### src/rtl/addr_mult_issue_if.sv
// Issue/writeback bundle between the A-register issue stage and its surroundings.
// Signal names carry the direction as seen from the issue stage (slave side).
interface addr_mult_issue_if #(
    parameter int WIDTH = 24,
    parameter int NREGS = 8,
    parameter int AW    = 3
);
    logic             i_issue_valid;
    logic             o_issue_ready;
    logic [AW-1:0]    i_src_j;
    logic [AW-1:0]    i_src_k;
    logic [AW-1:0]    i_dst;
    logic [WIDTH-1:0] i_aj;
    logic [WIDTH-1:0] i_ak;
    logic [WIDTH-1:0] o_aj;
    logic [WIDTH-1:0] o_ak;
    logic [WIDTH-1:0] i_mult_result;
    logic             o_wb_en;
    logic [AW-1:0]    o_wb_addr;
    logic [WIDTH-1:0] o_wb_data;
    logic [NREGS-1:0] o_resv;

    modport slave (
        input  i_issue_valid, i_src_j, i_src_k, i_dst, i_aj, i_ak, i_mult_result,
        output o_issue_ready, o_aj, o_ak, o_wb_en, o_wb_addr, o_wb_data, o_resv
    );

    modport master (
        output i_issue_valid, i_src_j, i_src_k, i_dst, i_aj, i_ak, i_mult_result,
        input  o_issue_ready, o_aj, o_ak, o_wb_en, o_wb_addr, o_wb_data, o_resv
    );
endinterface

### src/rtl/addr_mult_issue.sv
// Issue/writeback control around a fully pipelined address multiplier:
// reservation check, operand bypass, latency-matched tag pipe and reservation release.
module addr_mult_issue #(
    parameter int WIDTH        = 24,
    parameter int NREGS        = 8,
    parameter int AW           = 3,
    parameter int MULT_LATENCY = 6
) (
    input  logic            clk,
    input  logic            rst,
    addr_mult_issue_if.slave bus
);
    // The operand register is the first tag stage; the multiplier adds MULT_LATENCY more.
    localparam int NSTG = MULT_LATENCY + 1;

    logic [NREGS-1:0] r_resv;
    logic [NREGS-1:0] w_resv_nxt;
    logic [NSTG-1:0]  r_tag_vld;
    logic [AW-1:0]    r_tag_dst [NSTG];
    logic [WIDTH-1:0] r_aj;
    logic [WIDTH-1:0] r_ak;

    logic          w_wb_en;
    logic [AW-1:0] w_wb_addr;
    logic          w_byp_j;
    logic          w_byp_k;
    logic          w_hz_j;
    logic          w_hz_k;
    logic          w_hz_d;
    logic          w_ready;
    logic          w_accept;

    assign w_wb_en   = r_tag_vld[NSTG-1];
    assign w_wb_addr = r_tag_dst[NSTG-1];

    // A source being written back this cycle is taken from the multiplier output.
    assign w_byp_j = w_wb_en && (w_wb_addr == bus.i_src_j);
    assign w_byp_k = w_wb_en && (w_wb_addr == bus.i_src_k);

    assign w_hz_j   = r_resv[bus.i_src_j] && !w_byp_j;
    assign w_hz_k   = r_resv[bus.i_src_k] && !w_byp_k;
    assign w_hz_d   = r_resv[bus.i_dst];
    assign w_ready  = !w_hz_j && !w_hz_k && !w_hz_d;
    assign w_accept = bus.i_issue_valid && w_ready;

    always_ff @(posedge clk or posedge rst) begin
        if (rst) begin
            r_aj <= '0;
            r_ak <= '0;
        end else if (w_accept) begin
            r_aj <= w_byp_j ? bus.i_mult_result : bus.i_aj;
            r_ak <= w_byp_k ? bus.i_mult_result : bus.i_ak;
        end
    end

    always_ff @(posedge clk or posedge rst) begin
        if (rst) begin
            r_tag_vld <= '0;
            for (int i = 0; i < NSTG; i++) begin
                r_tag_dst[i] <= '0;
            end
        end else begin
            r_tag_vld    <= {r_tag_vld[NSTG-2:0], w_accept};
            r_tag_dst[0] <= bus.i_dst;
            for (int i = 1; i < NSTG; i++) begin
                r_tag_dst[i] <= r_tag_dst[i-1];
            end
        end
    end

    // Release before set so a same-index set in the same edge wins.
    always_comb begin
        w_resv_nxt = r_resv;
        if (w_wb_en) begin
            w_resv_nxt[w_wb_addr] = 1'b0;
        end
        if (w_accept) begin
            w_resv_nxt[bus.i_dst] = 1'b1;
        end
    end

    always_ff @(posedge clk or posedge rst) begin
        if (rst) begin
            r_resv <= '0;
        end else begin
            r_resv <= w_resv_nxt;
        end
    end

    assign bus.o_issue_ready = w_ready;
    assign bus.o_aj          = r_aj;
    assign bus.o_ak          = r_ak;
    assign bus.o_wb_en       = w_wb_en;
    assign bus.o_wb_addr     = w_wb_addr;
    assign bus.o_wb_data     = bus.i_mult_result;
    assign bus.o_resv        = r_resv;
endmodule

### src/flat_wrapper.sv
// flat-port wrapper written by rule: the top's interface ports become plain ports
module addr_mult_issue_flat 
#(
    parameter int WIDTH        = 24,
    parameter int NREGS        = 8,
    parameter int AW           = 3,
    parameter int MULT_LATENCY = 6
)
  (clk, rst, bus_i_issue_valid, bus_i_src_j, bus_i_src_k, bus_i_dst, bus_i_aj, bus_i_ak, bus_i_mult_result, bus_o_issue_ready, bus_o_aj, bus_o_ak, bus_o_wb_en, bus_o_wb_addr, bus_o_wb_data, bus_o_resv);
  addr_mult_issue_if #(.WIDTH(WIDTH), .NREGS(NREGS), .AW(AW)) bus_i ();
  input  logic clk;
  input  logic rst;
  input wire logic [$bits(bus_i.i_issue_valid)-1:0] bus_i_issue_valid;
  input wire logic [$bits(bus_i.i_src_j)-1:0] bus_i_src_j;
  input wire logic [$bits(bus_i.i_src_k)-1:0] bus_i_src_k;
  input wire logic [$bits(bus_i.i_dst)-1:0] bus_i_dst;
  input wire logic [$bits(bus_i.i_aj)-1:0] bus_i_aj;
  input wire logic [$bits(bus_i.i_ak)-1:0] bus_i_ak;
  input wire logic [$bits(bus_i.i_mult_result)-1:0] bus_i_mult_result;
  output wire logic [$bits(bus_i.o_issue_ready)-1:0] bus_o_issue_ready;
  output wire logic [$bits(bus_i.o_aj)-1:0] bus_o_aj;
  output wire logic [$bits(bus_i.o_ak)-1:0] bus_o_ak;
  output wire logic [$bits(bus_i.o_wb_en)-1:0] bus_o_wb_en;
  output wire logic [$bits(bus_i.o_wb_addr)-1:0] bus_o_wb_addr;
  output wire logic [$bits(bus_i.o_wb_data)-1:0] bus_o_wb_data;
  output wire logic [$bits(bus_i.o_resv)-1:0] bus_o_resv;
  assign bus_i.i_issue_valid = bus_i_issue_valid;
  assign bus_i.i_src_j = bus_i_src_j;
  assign bus_i.i_src_k = bus_i_src_k;
  assign bus_i.i_dst = bus_i_dst;
  assign bus_i.i_aj = bus_i_aj;
  assign bus_i.i_ak = bus_i_ak;
  assign bus_i.i_mult_result = bus_i_mult_result;
  assign bus_o_issue_ready = bus_i.o_issue_ready;
  assign bus_o_aj = bus_i.o_aj;
  assign bus_o_ak = bus_i.o_ak;
  assign bus_o_wb_en = bus_i.o_wb_en;
  assign bus_o_wb_addr = bus_i.o_wb_addr;
  assign bus_o_wb_data = bus_i.o_wb_data;
  assign bus_o_resv = bus_i.o_resv;
  addr_mult_issue #(.WIDTH(WIDTH), .NREGS(NREGS), .AW(AW), .MULT_LATENCY(MULT_LATENCY)) u_core (.clk(clk), .rst(rst), .bus(bus_i));
endmodule
### config.mk
export PLATFORM = asap7
export DESIGN_NAME = addr_mult_issue_flat
export DESIGN_NICKNAME = d
export VERILOG_FILES = /design/src/rtl/addr_mult_issue_if.sv /design/src/rtl/addr_mult_issue.sv /design/src/flat_wrapper.sv
export SDC_FILE = /design/constraint.sdc
export NUM_CORES = 1
export LEC_CHECK = 0
export BUFFER_PORTS_ARGS = -buffer_cell BUFx4_ASAP7_75t_R
export CORE_MARGIN = 1
export CORE_UTILIZATION = 52
export CORNER = TC
export CTS_CLUSTER_SIZE = 25
export DETAILED_ROUTE_END_ITERATION = 10
export HOLD_SLACK_MARGIN = 12.0
export PLACE_DENSITY = 0.83
export RECOVER_POWER = 100
export SYNTH_ARGS = -nofsm -noshare
export SYNTH_HDL_FRONTEND = slang
export SYNTH_SLANG_ARGS = --single-unit
### constraint.sdc
# times in ps, capacitances in fF
create_clock -name clk -period 430 [get_ports clk]
set_clock_uncertainty 10 [all_clocks]
set_input_delay 43 -clock clk [delete_from_list [all_inputs] [get_ports clk]]
set_output_delay 43 -clock clk [all_outputs]
set_load 0.5 [all_outputs]
==> results of run 1 <==
flip-flops by register name, summed over array words and instances, names as in the netlist:
signal	count
u_core.bus.o_wb_addr	3
u_core.bus.o_aj	24
u_core.bus.o_ak	24
u_core.r_tag_dst	18
u_core.r_tag_vld	7
u_core.bus.o_resv	8
worst reg2reg max path: stages, from the launching register on:
cell	delay (ps)
DFFASRHQNx1_ASAP7_75t_R	73
XOR2x2_ASAP7_75t_R	37
NAND2x1_ASAP7_75t_R	21
NOR3x2_ASAP7_75t_R	22
OA33x2_ASAP7_75t_R	48
NAND2x1_ASAP7_75t_R	65
BUFx2_ASAP7_75t_R	66
OA21x2_ASAP7_75t_R	38
worst paths after layout:
kind | startpoint | endpoint | slack, ps
max | u_core.bus.o_wb_addr[2] | bus_o_issue_ready | 21
min | bus_i_aj[11] | u_core.bus.o_aj[11] | 15
max reg2reg | u_core.bus.o_wb_addr[2] | u_core.bus.o_aj[3] | 32
min reg2reg | u_core.r_tag_dst[15] | u_core.r_tag_dst[12] | 33
max in group asynchronous | rst | u_core.r_tag_vld[4] | 155
min in group asynchronous | rst | u_core.bus.o_aj[15] | 62
timing repair:
item / 4_1_cts / 5_1_grt
hold buffers: 6 / 15
resized for setup: 2 / 2
setup endpoints to repair: 1 / 1
hold endpoints to repair: 8 / 15
setup buffers: 3 / 3
cell type report:
type / count / share of cell area (%)
tie cells: 84 / 4.12
repair buffers: 202 / 22.2
multi-input cells: 266 / 28.6
inverters: 95 / 4.68
well taps: 82 / 2.68
clock inverters: 4 / 0.409
clock buffers: 12 / 1.65
flip-flops and latches: 84 / 35.7
routing by layer:
metal  GRT usage, %  wire (um)  up-vias
M6                0          0        0
M4             4.99        215      113
M7                0          0        -
M5             3.76         91        0
M3             23.3        819      467
M2             24.0        520     2835
M1                -          -     1973
power groups by stage:
stage | Combinational (W) | Sequential, W | Clock (W)
after CTS | 0.000469 | 0.000364 | 0.000150
after global routing | 0.000493 | 0.000368 | 0.000158
after floorplan | 0.000289 | 0.000367 | 0
after global placement | 0.000460 | 0.000370 | 0
after detailed placement | 0.000464 | 0.000372 | 0
final | 0.000469 | 0.000364 | 0.000150
cells by family (layout without fill, tap and decap cells):
family                    count (synthesis)  count (layout)
AOI/OAI and AO/OA                       169             169
buffers and inverters                   153             313
and+or+nand+nor                          91              91
DFF                                      84              84
xor gates and xnor gates                  6               6
other                                     1              84
cell usage in the layout (no fill, tap or decap), drive strengths merged:
master | netlist | layout
OA33 | 1 | 1
INV | 95 | 99
AND4 | 2 | 2
OA211 | 3 | 3
NAND2 | 11 | 11
XNOR2 | 4 | 4
TIEHI | 1 | 84
BUF | 58 | 214
AOI211 | 2 | 2
NOR2 | 3 | 3
NOR3 | 2 | 2
AO22 | 2 | 2
DFFASRHQN | 84 | 84
OR4 | 5 | 5
XOR2 | 2 | 2
AND2 | 58 | 58
AO21 | 103 | 103
OA21 | 50 | 50
OR3 | 10 | 10
AO32 | 8 | 8
through the flow:
stage | setup WS, ps | util (%) | area, um2 | total power [W]
after floorplan | 110 | - | 70.0 | 0.000656
after global placement | 50.9 | 68.8 | 85.6 | 0.000830
after detailed placement | 44.8 | 68.8 | 85.6 | 0.000836
after CTS | 2.75 | 70.9 | 88.1 | 0.000984
after global routing | 8.59 | 71.7 | 89.2 | 0.00102
final | 21.3 | 71.7 | 89.2 | 0.000983
==> flow_metrics.py, run 1 <==
metrics = {
    "run_status": {
        "outcome": "finished with violations",
        "violations": "slew limit",
    },
    "critical_path": {
        "timing.critical_path.slowest_cell_delay_ps": 73,
        "cpMaxStageDelayCell": "DFFASRHQNx1_ASAP7_75t_R",
        "timing.critical_path.max_delay_family": "flip-flops",
        "crit_path_max_fanout": 49,
        "worstPathBufferInverterCount": 2,
        "worst_ep_arrival_time_ps": 356,
        "r2r.worst_path.cells": 7,
        "endpoint_kind": "output port",
        "startpoint_type": "flop",
        "crit_cells": 7,
        "cp_data_required_time_ps": 377,
        "worstPathCellList": "XOR2x2 > NAND2x1 > NOR3x2 > OA33x2 > BUFx6f > AND4x1 > BUFx4",
        "critical_path_class": "reg2out",
    },
    "layout": {
        "synthToLayoutAreaGrowth_pct": 34.3,
        "drive_above_1_share_pct": 45.4,
        "finish.cell_count_without_fillers": 829,
        "antenna_cells": 0,
        "design.final.nets": 826,
        "multi_input_comb_area_um2": 25.5,
        "layout.area.seq_um2": 31.8,
        "n_fill_cell": 669,
    },
    "power": {
        "clock_power_share_pct": 15.3,
        "netSwitchingPower_w": 0.000293,
        "swShare_pct": 29.8,
        "comb_power_share_pct": 47.7,
        "seq_power_share_pct": 37.0,
        "cell_internal_pwr_w": 0.000691,
        "power_per_cell_area_nw_per_um2": 11000,
        "total_leakage_power_nw": 66.5,
        "vdd_ir_drop_max_mv": 7.51,
    },
    "synthesis": {
        "synth.top_cell.area_share_pct": 48.0,
        "ys_async_sr_fraction_pct": 100,
        "yosysMostFrequentCell": "AO21x1_ASAP7_75t_R",
        "part_of_the_yosys_area_used_for_sequential_elements_pct": 48.0,
        "synthSimpleGateAreaFrac_pct": 12.8,
        "compound_gate_fraction_of_synth_area_pct": 24.3,
        "synth_warnings": 1,
        "synth.cells.most_frequent": "AO21x1_ASAP7_75t_R, INVx1_ASAP7_75t_R, DFFASRHQNx1_ASAP7_75t_R",
        "main_combinational_cell_family_by_area_after_synthesis": "compound AO/OA/AOI/OAI gates",
        "netlist.top_cell.by_area": "DFFASRHQNx1_ASAP7_75t_R",
        "synth_xor_area_share_pct": 1.45,
        "synth_cells": 504,
        "synth-main-ff-cell": "DFFASRHQNx1_ASAP7_75t_R",
        "ys_ff_latch": 84,
        "netlist_area_before_placement_um2": 66.4,
        "synthAdderAreaFrac_pct": 0,
        "synth.distinct_cells": 27,
        "avgSynthCellArea_um2": 0.132,
        "biggest_area_contributors_in_the_synthesized_netlist": "DFFASRHQNx1_ASAP7_75t_R, AO21x1_ASAP7_75t_R, OA21x2_ASAP7_75t_R, AND2x2_ASAP7_75t_R, INVx1_ASAP7_75t_R",
    },
    "clocking": {
        "clk_latency_ps": 65,
        "cts_buffers": 9,
        "clock_sink_count": 84,
        "cts-root-buf": "BUFx4_ASAP7_75t_R",
        "cts_tree": "done",
        "cts.htree.levels": 3,
        "path_clk_slew_ps": 27,
        "clk_path_buf_depth": 2,
    },
    "place": {
        "detailed_place_hpwl_um": 1210,
        "port-buffer-count": 168,
        "routabilityCongestion": 0.551,
        "numPlacedInstances": 786,
    },
    "global_routing": {
        "grt_pass1_wl_um": 2570,
        "vias_in_the_first_global_route": 5065,
        "overflow": 0,
        "global_route_usage_over_all_layers_pct": 11.4,
        "pin_count_of_the_biggest_net_entering_global_routing": 50,
    },
    "routing": {
        "drt_via_density": 6.50,
        "totalWireLength_um": 1650,
        "drc_viols": 0,
        "firstDrtPassIters": 3,
        "routed-via-count": 5388,
        "drt_iter0_drc": 81,
        "drtAntennaViolNets": 0,
        "wl_per_cell_um": 1.99,
    },
    "timing": {
        "fmax_ghz": 2.45,
        "finalCriticalPeriod_ps": 409,
        "relSlewSlack_pct": -11.3,
        "setup_failing_eps_final": 0,
        "setup_total_negative_slack_ps": 0,
        "finalHoldWorstSlack_ps": 14.7,
        "slew_viol_final": 42,
        "final_number_of_hold_violating_endpoints": 0,
        "unrepaired_setup_endpoints_after_global_routing": "false",
        "timing_worst_slew_pin_value_ps": 356,
        "final_min_period_over_clock_period_pct": 95.0,
    },
    "die": {
        "fp.dieArea_um2": 177,
        "core_area_um2": 124,
        "num_rows": 41,
        "initial_core_util_pct": 53.4,
        "dieWidth_um": 13.3,
        "num_io_pins": 169,
        "die-height_um": 13.3,
    },
    "worst_hold_path": {
        "worstHoldPathCells": 3,
        "worst_hold_path_type": "in2reg",
    },
    "job": {
        "cap_violations": 0,
    },
}
(Power assumes the default switching activity.)
==> run 2, diff against run 1 <==
==> constraint.sdc (replaced) <==
# times in ps, capacitances in fF
create_clock -name clk -period 410 [get_ports clk]
set_clock_uncertainty 10 [all_clocks]
set_input_delay 41 -clock clk [delete_from_list [all_inputs] [get_ports clk]]
set_output_delay 41 -clock clk [all_outputs]
set_load 0.5 [all_outputs]
==> run 2 against run 1 <==
The flow still finishes with violations (slew limit). Combinational power is 7.0% higher. Count of clock-buffer cells in the layout up 2. Sequential share of layout area is 1.0 points lower.
==> flow_metrics.py, run 2 (synthesis results as in run 1) <==
metrics = {
    "run_status": {
        "outcome": "finished with violations",
        "violations": "slew limit",
    },
    "clocking": {
        "cts_tree": "done",
        "clock_sink_count": 84,
        "cts_buffers": 9,
        "clk_path_buf_depth": 2,
        "cts-root-buf": "BUFx4_ASAP7_75t_R",
        "cts.htree.levels": 3,
        "path_clk_slew_ps": 25,
        "clk_latency_ps": 66,
    },
    "timing": {
        "unrepaired_setup_endpoints_after_global_routing": "false",
        "relSlewSlack_pct": -8.32,
        "finalCriticalPeriod_ps": 396,
        "finalHoldWorstSlack_ps": 16.2,
        "final_number_of_hold_violating_endpoints": 0,
        "timing.final.ws_setup_ps": 13.8,
        "setup_failing_eps_final": 0,
        "timing_worst_slew_pin_value_ps": 347,
        "setup_total_negative_slack_ps": 0,
        "slew_viol_final": 42,
        "final_min_period_over_clock_period_pct": 96.6,
        "fmax_ghz": 2.52,
    },
    "routing": {
        "dr_wl_m3_um": 841,
        "drt_via_density": 6.43,
        "m4_wirelength_um": 199,
        "wl_per_cell_um": 1.95,
        "firstDrtPassIters": 4,
        "drt_iter0_drc": 132,
        "drc_viols": 0,
        "drtAntennaViolNets": 0,
        "routed-via-count": 5552,
        "totalWireLength_um": 1690,
        "m2_length_um": 538,
    },
    "critical_path": {
        "crit_path_max_fanout": 26,
        "critical_path_class": "reg2out",
        "worstPathCellList": "AND2x2 > AO21x1 > AO22x1 > OA33x2 > BUFx12f > AND4x1 > BUFx4",
        "startpoint_type": "flop",
        "timing.critical_path.slowest_cell_delay_ps": 75,
        "cpMaxStageDelayCell": "DFFASRHQNx1_ASAP7_75t_R",
        "worst_ep_arrival_time_ps": 345,
        "timing.critical_path.max_delay_family": "compound AO/OA/AOI/OAI gates",
        "endpoint_kind": "output port",
        "cp_data_required_time_ps": 359,
        "worstPathBufferInverterCount": 2,
    },
    "global_routing": {
        "overflow": 0,
        "pin_count_of_the_biggest_net_entering_global_routing": 49,
        "vias_in_the_first_global_route": 5151,
        "grt_pass1_wl_um": 2580,
        "global_route_usage_over_all_layers_pct": 11.5,
    },
    "die": {
        "core_area_um2": 124,
        "initial_core_util_pct": 53.4,
        "fp.dieArea_um2": 177,
        "num_io_pins": 169,
        "die-height_um": 13.3,
        "dieWidth_um": 13.3,
        "num_rows": 41,
    },
    "layout": {
        "antenna_cells": 0,
        "mostFrequentLayoutCell": "BUFx4_ASAP7_75t_R",
        "drive_above_1_share_pct": 48.0,
        "most-common-layout-cells": "BUFx4_ASAP7_75t_R, AO21x1_ASAP7_75t_R, INVx1_ASAP7_75t_R",
        "design.final.nets": 861,
        "synthToLayoutAreaGrowth_pct": 38.4,
    },
    "worst_hold_path": {
        "worst_hold_path_type": "in2reg",
    },
    "place": {
        "routabilityCongestion": 0.545,
        "preCtsSetupSlack_ps": 52.2,
        "port-buffer-count": 168,
        "detailed_place_hpwl_um": 1200,
    },
    "power": {
        "total_leakage_power_nw": 69.1,
        "vdd_ir_drop_max_mv": 7.92,
        "power_per_cell_area_nw_per_um2": 11300,
    },
    "job": {
        "cap_violations": 0,
    },
}
[run 2: changes by cell type in the layout (fill, tap and decap cells not counted), sizes merged]
cell / delta
BUF: +37
INV: -2
[run 2: layout make-up]
class,instances,area [um2]
Multi-Input combinational cell,266,25.5
Clock inverter,2,0.160
Clock buffer,14,1.68
Fill cell,624,32.5
Inverter,95,4.17
Tie cell,84,3.67
Tap cell,82,2.39
Sequential cell,84,31.8
Timing Repair Buffer,237,22.4
[run 2: per-layer routing]
metal	vias to the layer above	track usage, %	share of wire [%]
M1	2043	-	-
M7	-	0	0
M3	450	23.6	50
M6	0	0	0
M2	2932	24.4	32
M5	0	4.96	6.5
M4	127	3.74	12
[run 2: worst register-to-register path, stage delays in order, from the launching register on]
cell and delay (ps):
DFFASRHQNx1_ASAP7_75t_R 75, AND2x2_ASAP7_75t_R 31, AO21x1_ASAP7_75t_R 21, AO22x1_ASAP7_75t_R 27, OA33x2_ASAP7_75t_R 49, NAND2x1_ASAP7_75t_R 38, BUFx2_ASAP7_75t_R 67, OA21x2_ASAP7_75t_R 52
[run 2: worst paths after layout]
kind | from | to | slack (ps) | depth (start not counted)
hold / removal | bus_i_dst[1] | u_core.r_tag_dst[19] | 16 | 3
hold reg to reg | u_core.r_tag_dst[13] | u_core.r_tag_dst[10] | 31 | 1
min in group asynchronous | rst | u_core.r_tag_dst[4] | 76 | 3
max in group asynchronous | rst | u_core.bus.o_aj[7] | 155 | 4
setup reg to reg | u_core.bus.o_resv[1] | u_core.bus.o_aj[14] | 25 | 7
setup / recovery | u_core.bus.o_resv[1] | bus_o_issue_ready | 14 | 7
[run 2: power by group]
group / internal, W / switching, W
Sequential: 0.000348 / 0.0000336
Combinational: 0.000311 / 0.000191
Clock: 0.0000769 / 0.0000820
Total: 0.000736 / 0.000306
[run 2: what timing repair did]
action / 4_1_cts / 5_1_grt
setup buffers: 4 / 0
cloned: 0 / 0
hold endpoints to repair: 31 / 33
endpoints found under the setup margin: 1 / 1
resized for setup: 1 / 3
hold buffers: 23 / 33
[run 2: per-stage QoR]
step | power, W | utilization, % | area (um2) | cells
3_5_place_dp | 0.000878 | 68.9 | 85.7 | 788
5_1_grt | 0.00108 | 73.9 | 91.9 | 864
3_3_place_gp | 0.000872 | 68.9 | 85.7 | 788
2_1_floorplan | 0.000688 | - | 70.0 | 587
4_1_cts | 0.00104 | 72.0 | 89.6 | 831
6_report | 0.00104 | 73.9 | 91.9 | 864
==> run 3, diff against run 2 <==
--- a/config.mk
+++ b/config.mk
@@ -11,9 +11,11 @@
 export CORNER = TC
 export CTS_CLUSTER_SIZE = 25
 export DETAILED_ROUTE_END_ITERATION = 10
+export GPL_TIMING_DRIVEN = 0
 export HOLD_SLACK_MARGIN = 12.0
 export PLACE_DENSITY = 0.83
 export RECOVER_POWER = 100
+export REMOVE_ABC_BUFFERS = 1
 export SYNTH_ARGS = -nofsm -noshare
 export SYNTH_HDL_FRONTEND = slang
 export SYNTH_SLANG_ARGS = --single-unit
==> run 3 against run 2 <==
The flow still finishes with violations (slew limit). Final area grew 1.0%. Critical path depth grew 2. Die area is the same. Clock power shrank 9%. Global-route usage grew 0.70 points. Total power shrank 0.29%. Count of clock-buffer cells in the layout shrank 5. Combinational power grew 2%. Sequential cell count is the same. Critical path type is now reg2reg. Critical endpoint is now u_core.bus.o_aj[23].
==> flow_metrics.py, run 3 (synthesis results as in run 1) <==
metrics = {
    "routing": {
        "wl_per_cell_um": 2.06,
        "firstDrtPassIters": 6,
        "totalWireLength_um": 1800,
        "drtAntennaViolNets": 0,
        "drt_via_density": 6.66,
        "drt_iter0_drc": 131,
        "drc_viols": 0,
        "routed-via-count": 5812,
    },
    "die": {
        "num_rows": 41,
        "num_io_pins": 169,
        "dieWidth_um": 13.3,
        "fp.dieArea_um2": 177,
        "core_area_um2": 124,
        "die-height_um": 13.3,
        "initial_core_util_pct": 53.4,
    },
    "layout": {
        "antenna_cells": 0,
        "n_fill_cell": 631,
        "design.final.nets": 870,
        "layout.area.seq_um2": 31.8,
        "drive_above_1_share_pct": 48.0,
        "mostFrequentLayoutCell": "BUFx4_ASAP7_75t_R",
        "multi_input_comb_area_um2": 26.8,
        "final_cell_area_um2": 92.8,
        "synthToLayoutAreaGrowth_pct": 39.8,
        "most-common-layout-cells": "BUFx4_ASAP7_75t_R, AO21x1_ASAP7_75t_R, INVx1_ASAP7_75t_R",
    },
    "critical_path": {
        "endpoint_kind": "flop",
        "crit_path_max_fanout": 14,
        "critical_path.startpoint": "u_core.bus.o_wb_addr[2]",
        "timing.critical_path.slowest_cell_delay_ps": 76,
        "worstPathCellList": "XOR2x2 > NAND2x2 > NOR3x2 > OA33x2 > BUFx2 > BUFx3 > NAND2x2 > BUFx3 > OA21x2",
        "critical_path_class": "reg2reg",
        "cp_data_required_time_ps": 448,
        "startpoint_type": "flop",
        "cpMaxStageDelayCell": "DFFASRHQNx1_ASAP7_75t_R",
        "reg2reg_from": "u_core.bus.o_wb_addr[2]",
        "worst_ep_arrival_time_ps": 439,
    },
    "clocking": {
        "clk_latency_ps": 66,
        "clk_path_buf_depth": 2,
        "cts_tree": "done",
        "path_clk_slew_ps": 28,
        "cts-root-buf": "BUFx4_ASAP7_75t_R",
        "clock_sink_count": 84,
        "cts.htree.levels": 3,
        "cts_buffers": 9,
    },
    "place": {
        "detailed_place_hpwl_um": 1100,
        "placed_cell_area_um2": 85.3,
        "routabilityCongestion": 0.536,
        "port-buffer-count": 168,
        "preCtsSetupSlack_ps": -189,
    },
    "global_routing": {
        "global_route_usage_over_all_layers_pct": 12.2,
        "overflow": 0,
        "grt_pass1_wl_um": 2740,
        "vias_in_the_first_global_route": 5350,
        "pin_count_of_the_biggest_net_entering_global_routing": 53,
    },
    "timing": {
        "setup_total_negative_slack_ps": 0,
        "unrepaired_setup_endpoints_after_global_routing": "false",
        "timing.final.ws_setup_ps": 9.17,
        "fmax_ghz": 2.49,
        "final_min_period_over_clock_period_pct": 97.8,
        "finalCriticalPeriod_ps": 401,
        "slew_viol_final": 39,
        "setup_failing_eps_final": 0,
        "timing_worst_slew_pin_value_ps": 330,
        "final_number_of_hold_violating_endpoints": 0,
        "relSlewSlack_pct": -3.19,
    },
    "run_status": {
        "violations": "slew limit",
        "outcome": "finished with violations",
    },
    "worst_hold_path": {
        "worst_hold_path_type": "in2reg",
        "holdCritStartpoint": "bus_i_mult_result[4]",
    },
    "job": {
        "cap_violations": 0,
    },
    "power": {
        "power_per_cell_area_nw_per_um2": 11200,
        "total_leakage_power_nw": 69.3,
        "vdd_ir_drop_max_mv": 7.16,
        "power_w": 0.00104,
    },
}
## run 3: report_power, final
| part | leakage [nW] | total [W] | internal (W) | switching, W |
|---|---|---|---|---|
| Sequential | 15.3 | 0.000381 | 0.000348 | 0.0000332 |
| Combinational | 52.0 | 0.000513 | 0.000312 | 0.000201 |
| Clock | 2.00 | 0.000145 | 0.0000506 | 0.0000949 |
## run 3: stage by stage
stage	instances	util, %	hold slack (ps)
final	873	74.6	14.8
after global routing	873	74.6	12.2
after CTS	862	74.5	12.0
after detailed placement	780	68.6	37.2
after global placement	779	68.2	37.1
after floorplan	529	-	20.6
## run 3: worst paths after layout
path                                   endpoint  slack (ps)  depth (start not counted)
setup / recovery            u_core.bus.o_aj[23]           9                          9
hold / removal               u_core.bus.o_ak[4]          15                          3
setup reg to reg            u_core.bus.o_aj[23]           9                          9
hold reg to reg             u_core.r_tag_dst[5]          32                          1
max in group asynchronous   u_core.bus.o_ak[17]         112                          5
min in group asynchronous  u_core.r_tag_dst[19]          80                          4
## run 3: worst max-delay path, delay by kind of cell, from the launching register on
family                    cells  cell delay, ps
DFF                           1              76
xor gates and xnor gates      1              40
and+or+nand+nor               3              75
buffers and inverters         3              90
AOI/OAI and AO/OA             2              85
## run 3: final cells by class
| type | count | area share [%] |
|---|---|---|
| flip-flops and latches | 84 | 34.3 |
| clock inverters | 7 | 0.786 |
| inverters | 95 | 4.48 |
| clock buffers | 9 | 0.990 |
| repair buffers | 238 | 24.1 |
| multi-input cells | 274 | 28.8 |
| tie cells | 84 | 3.96 |
| well taps | 82 | 2.58 |
## run 3: metal layers
metal,vias up,track usage (%),wire [um]
M3,568,23.6,843
M7,-,0,0
M4,103,3.83,274
M2,3061,28.2,581
M6,0,0,0
M1,2080,-,-
M5,0,4.80,102
## run 3: what timing repair did
| item | in CTS | in global routing |
|---|---|---|
| hold endpoints to repair | 84 | 9 |
| gates cloned | 7 | 1 |
| setup endpoints to repair | 58 | 32 |
| hold buffers | 49 | 9 |
| gates resized for setup | 4 | 0 |
| pin swaps | 5 | 3 |
| setup buffers | 10 | 1 |
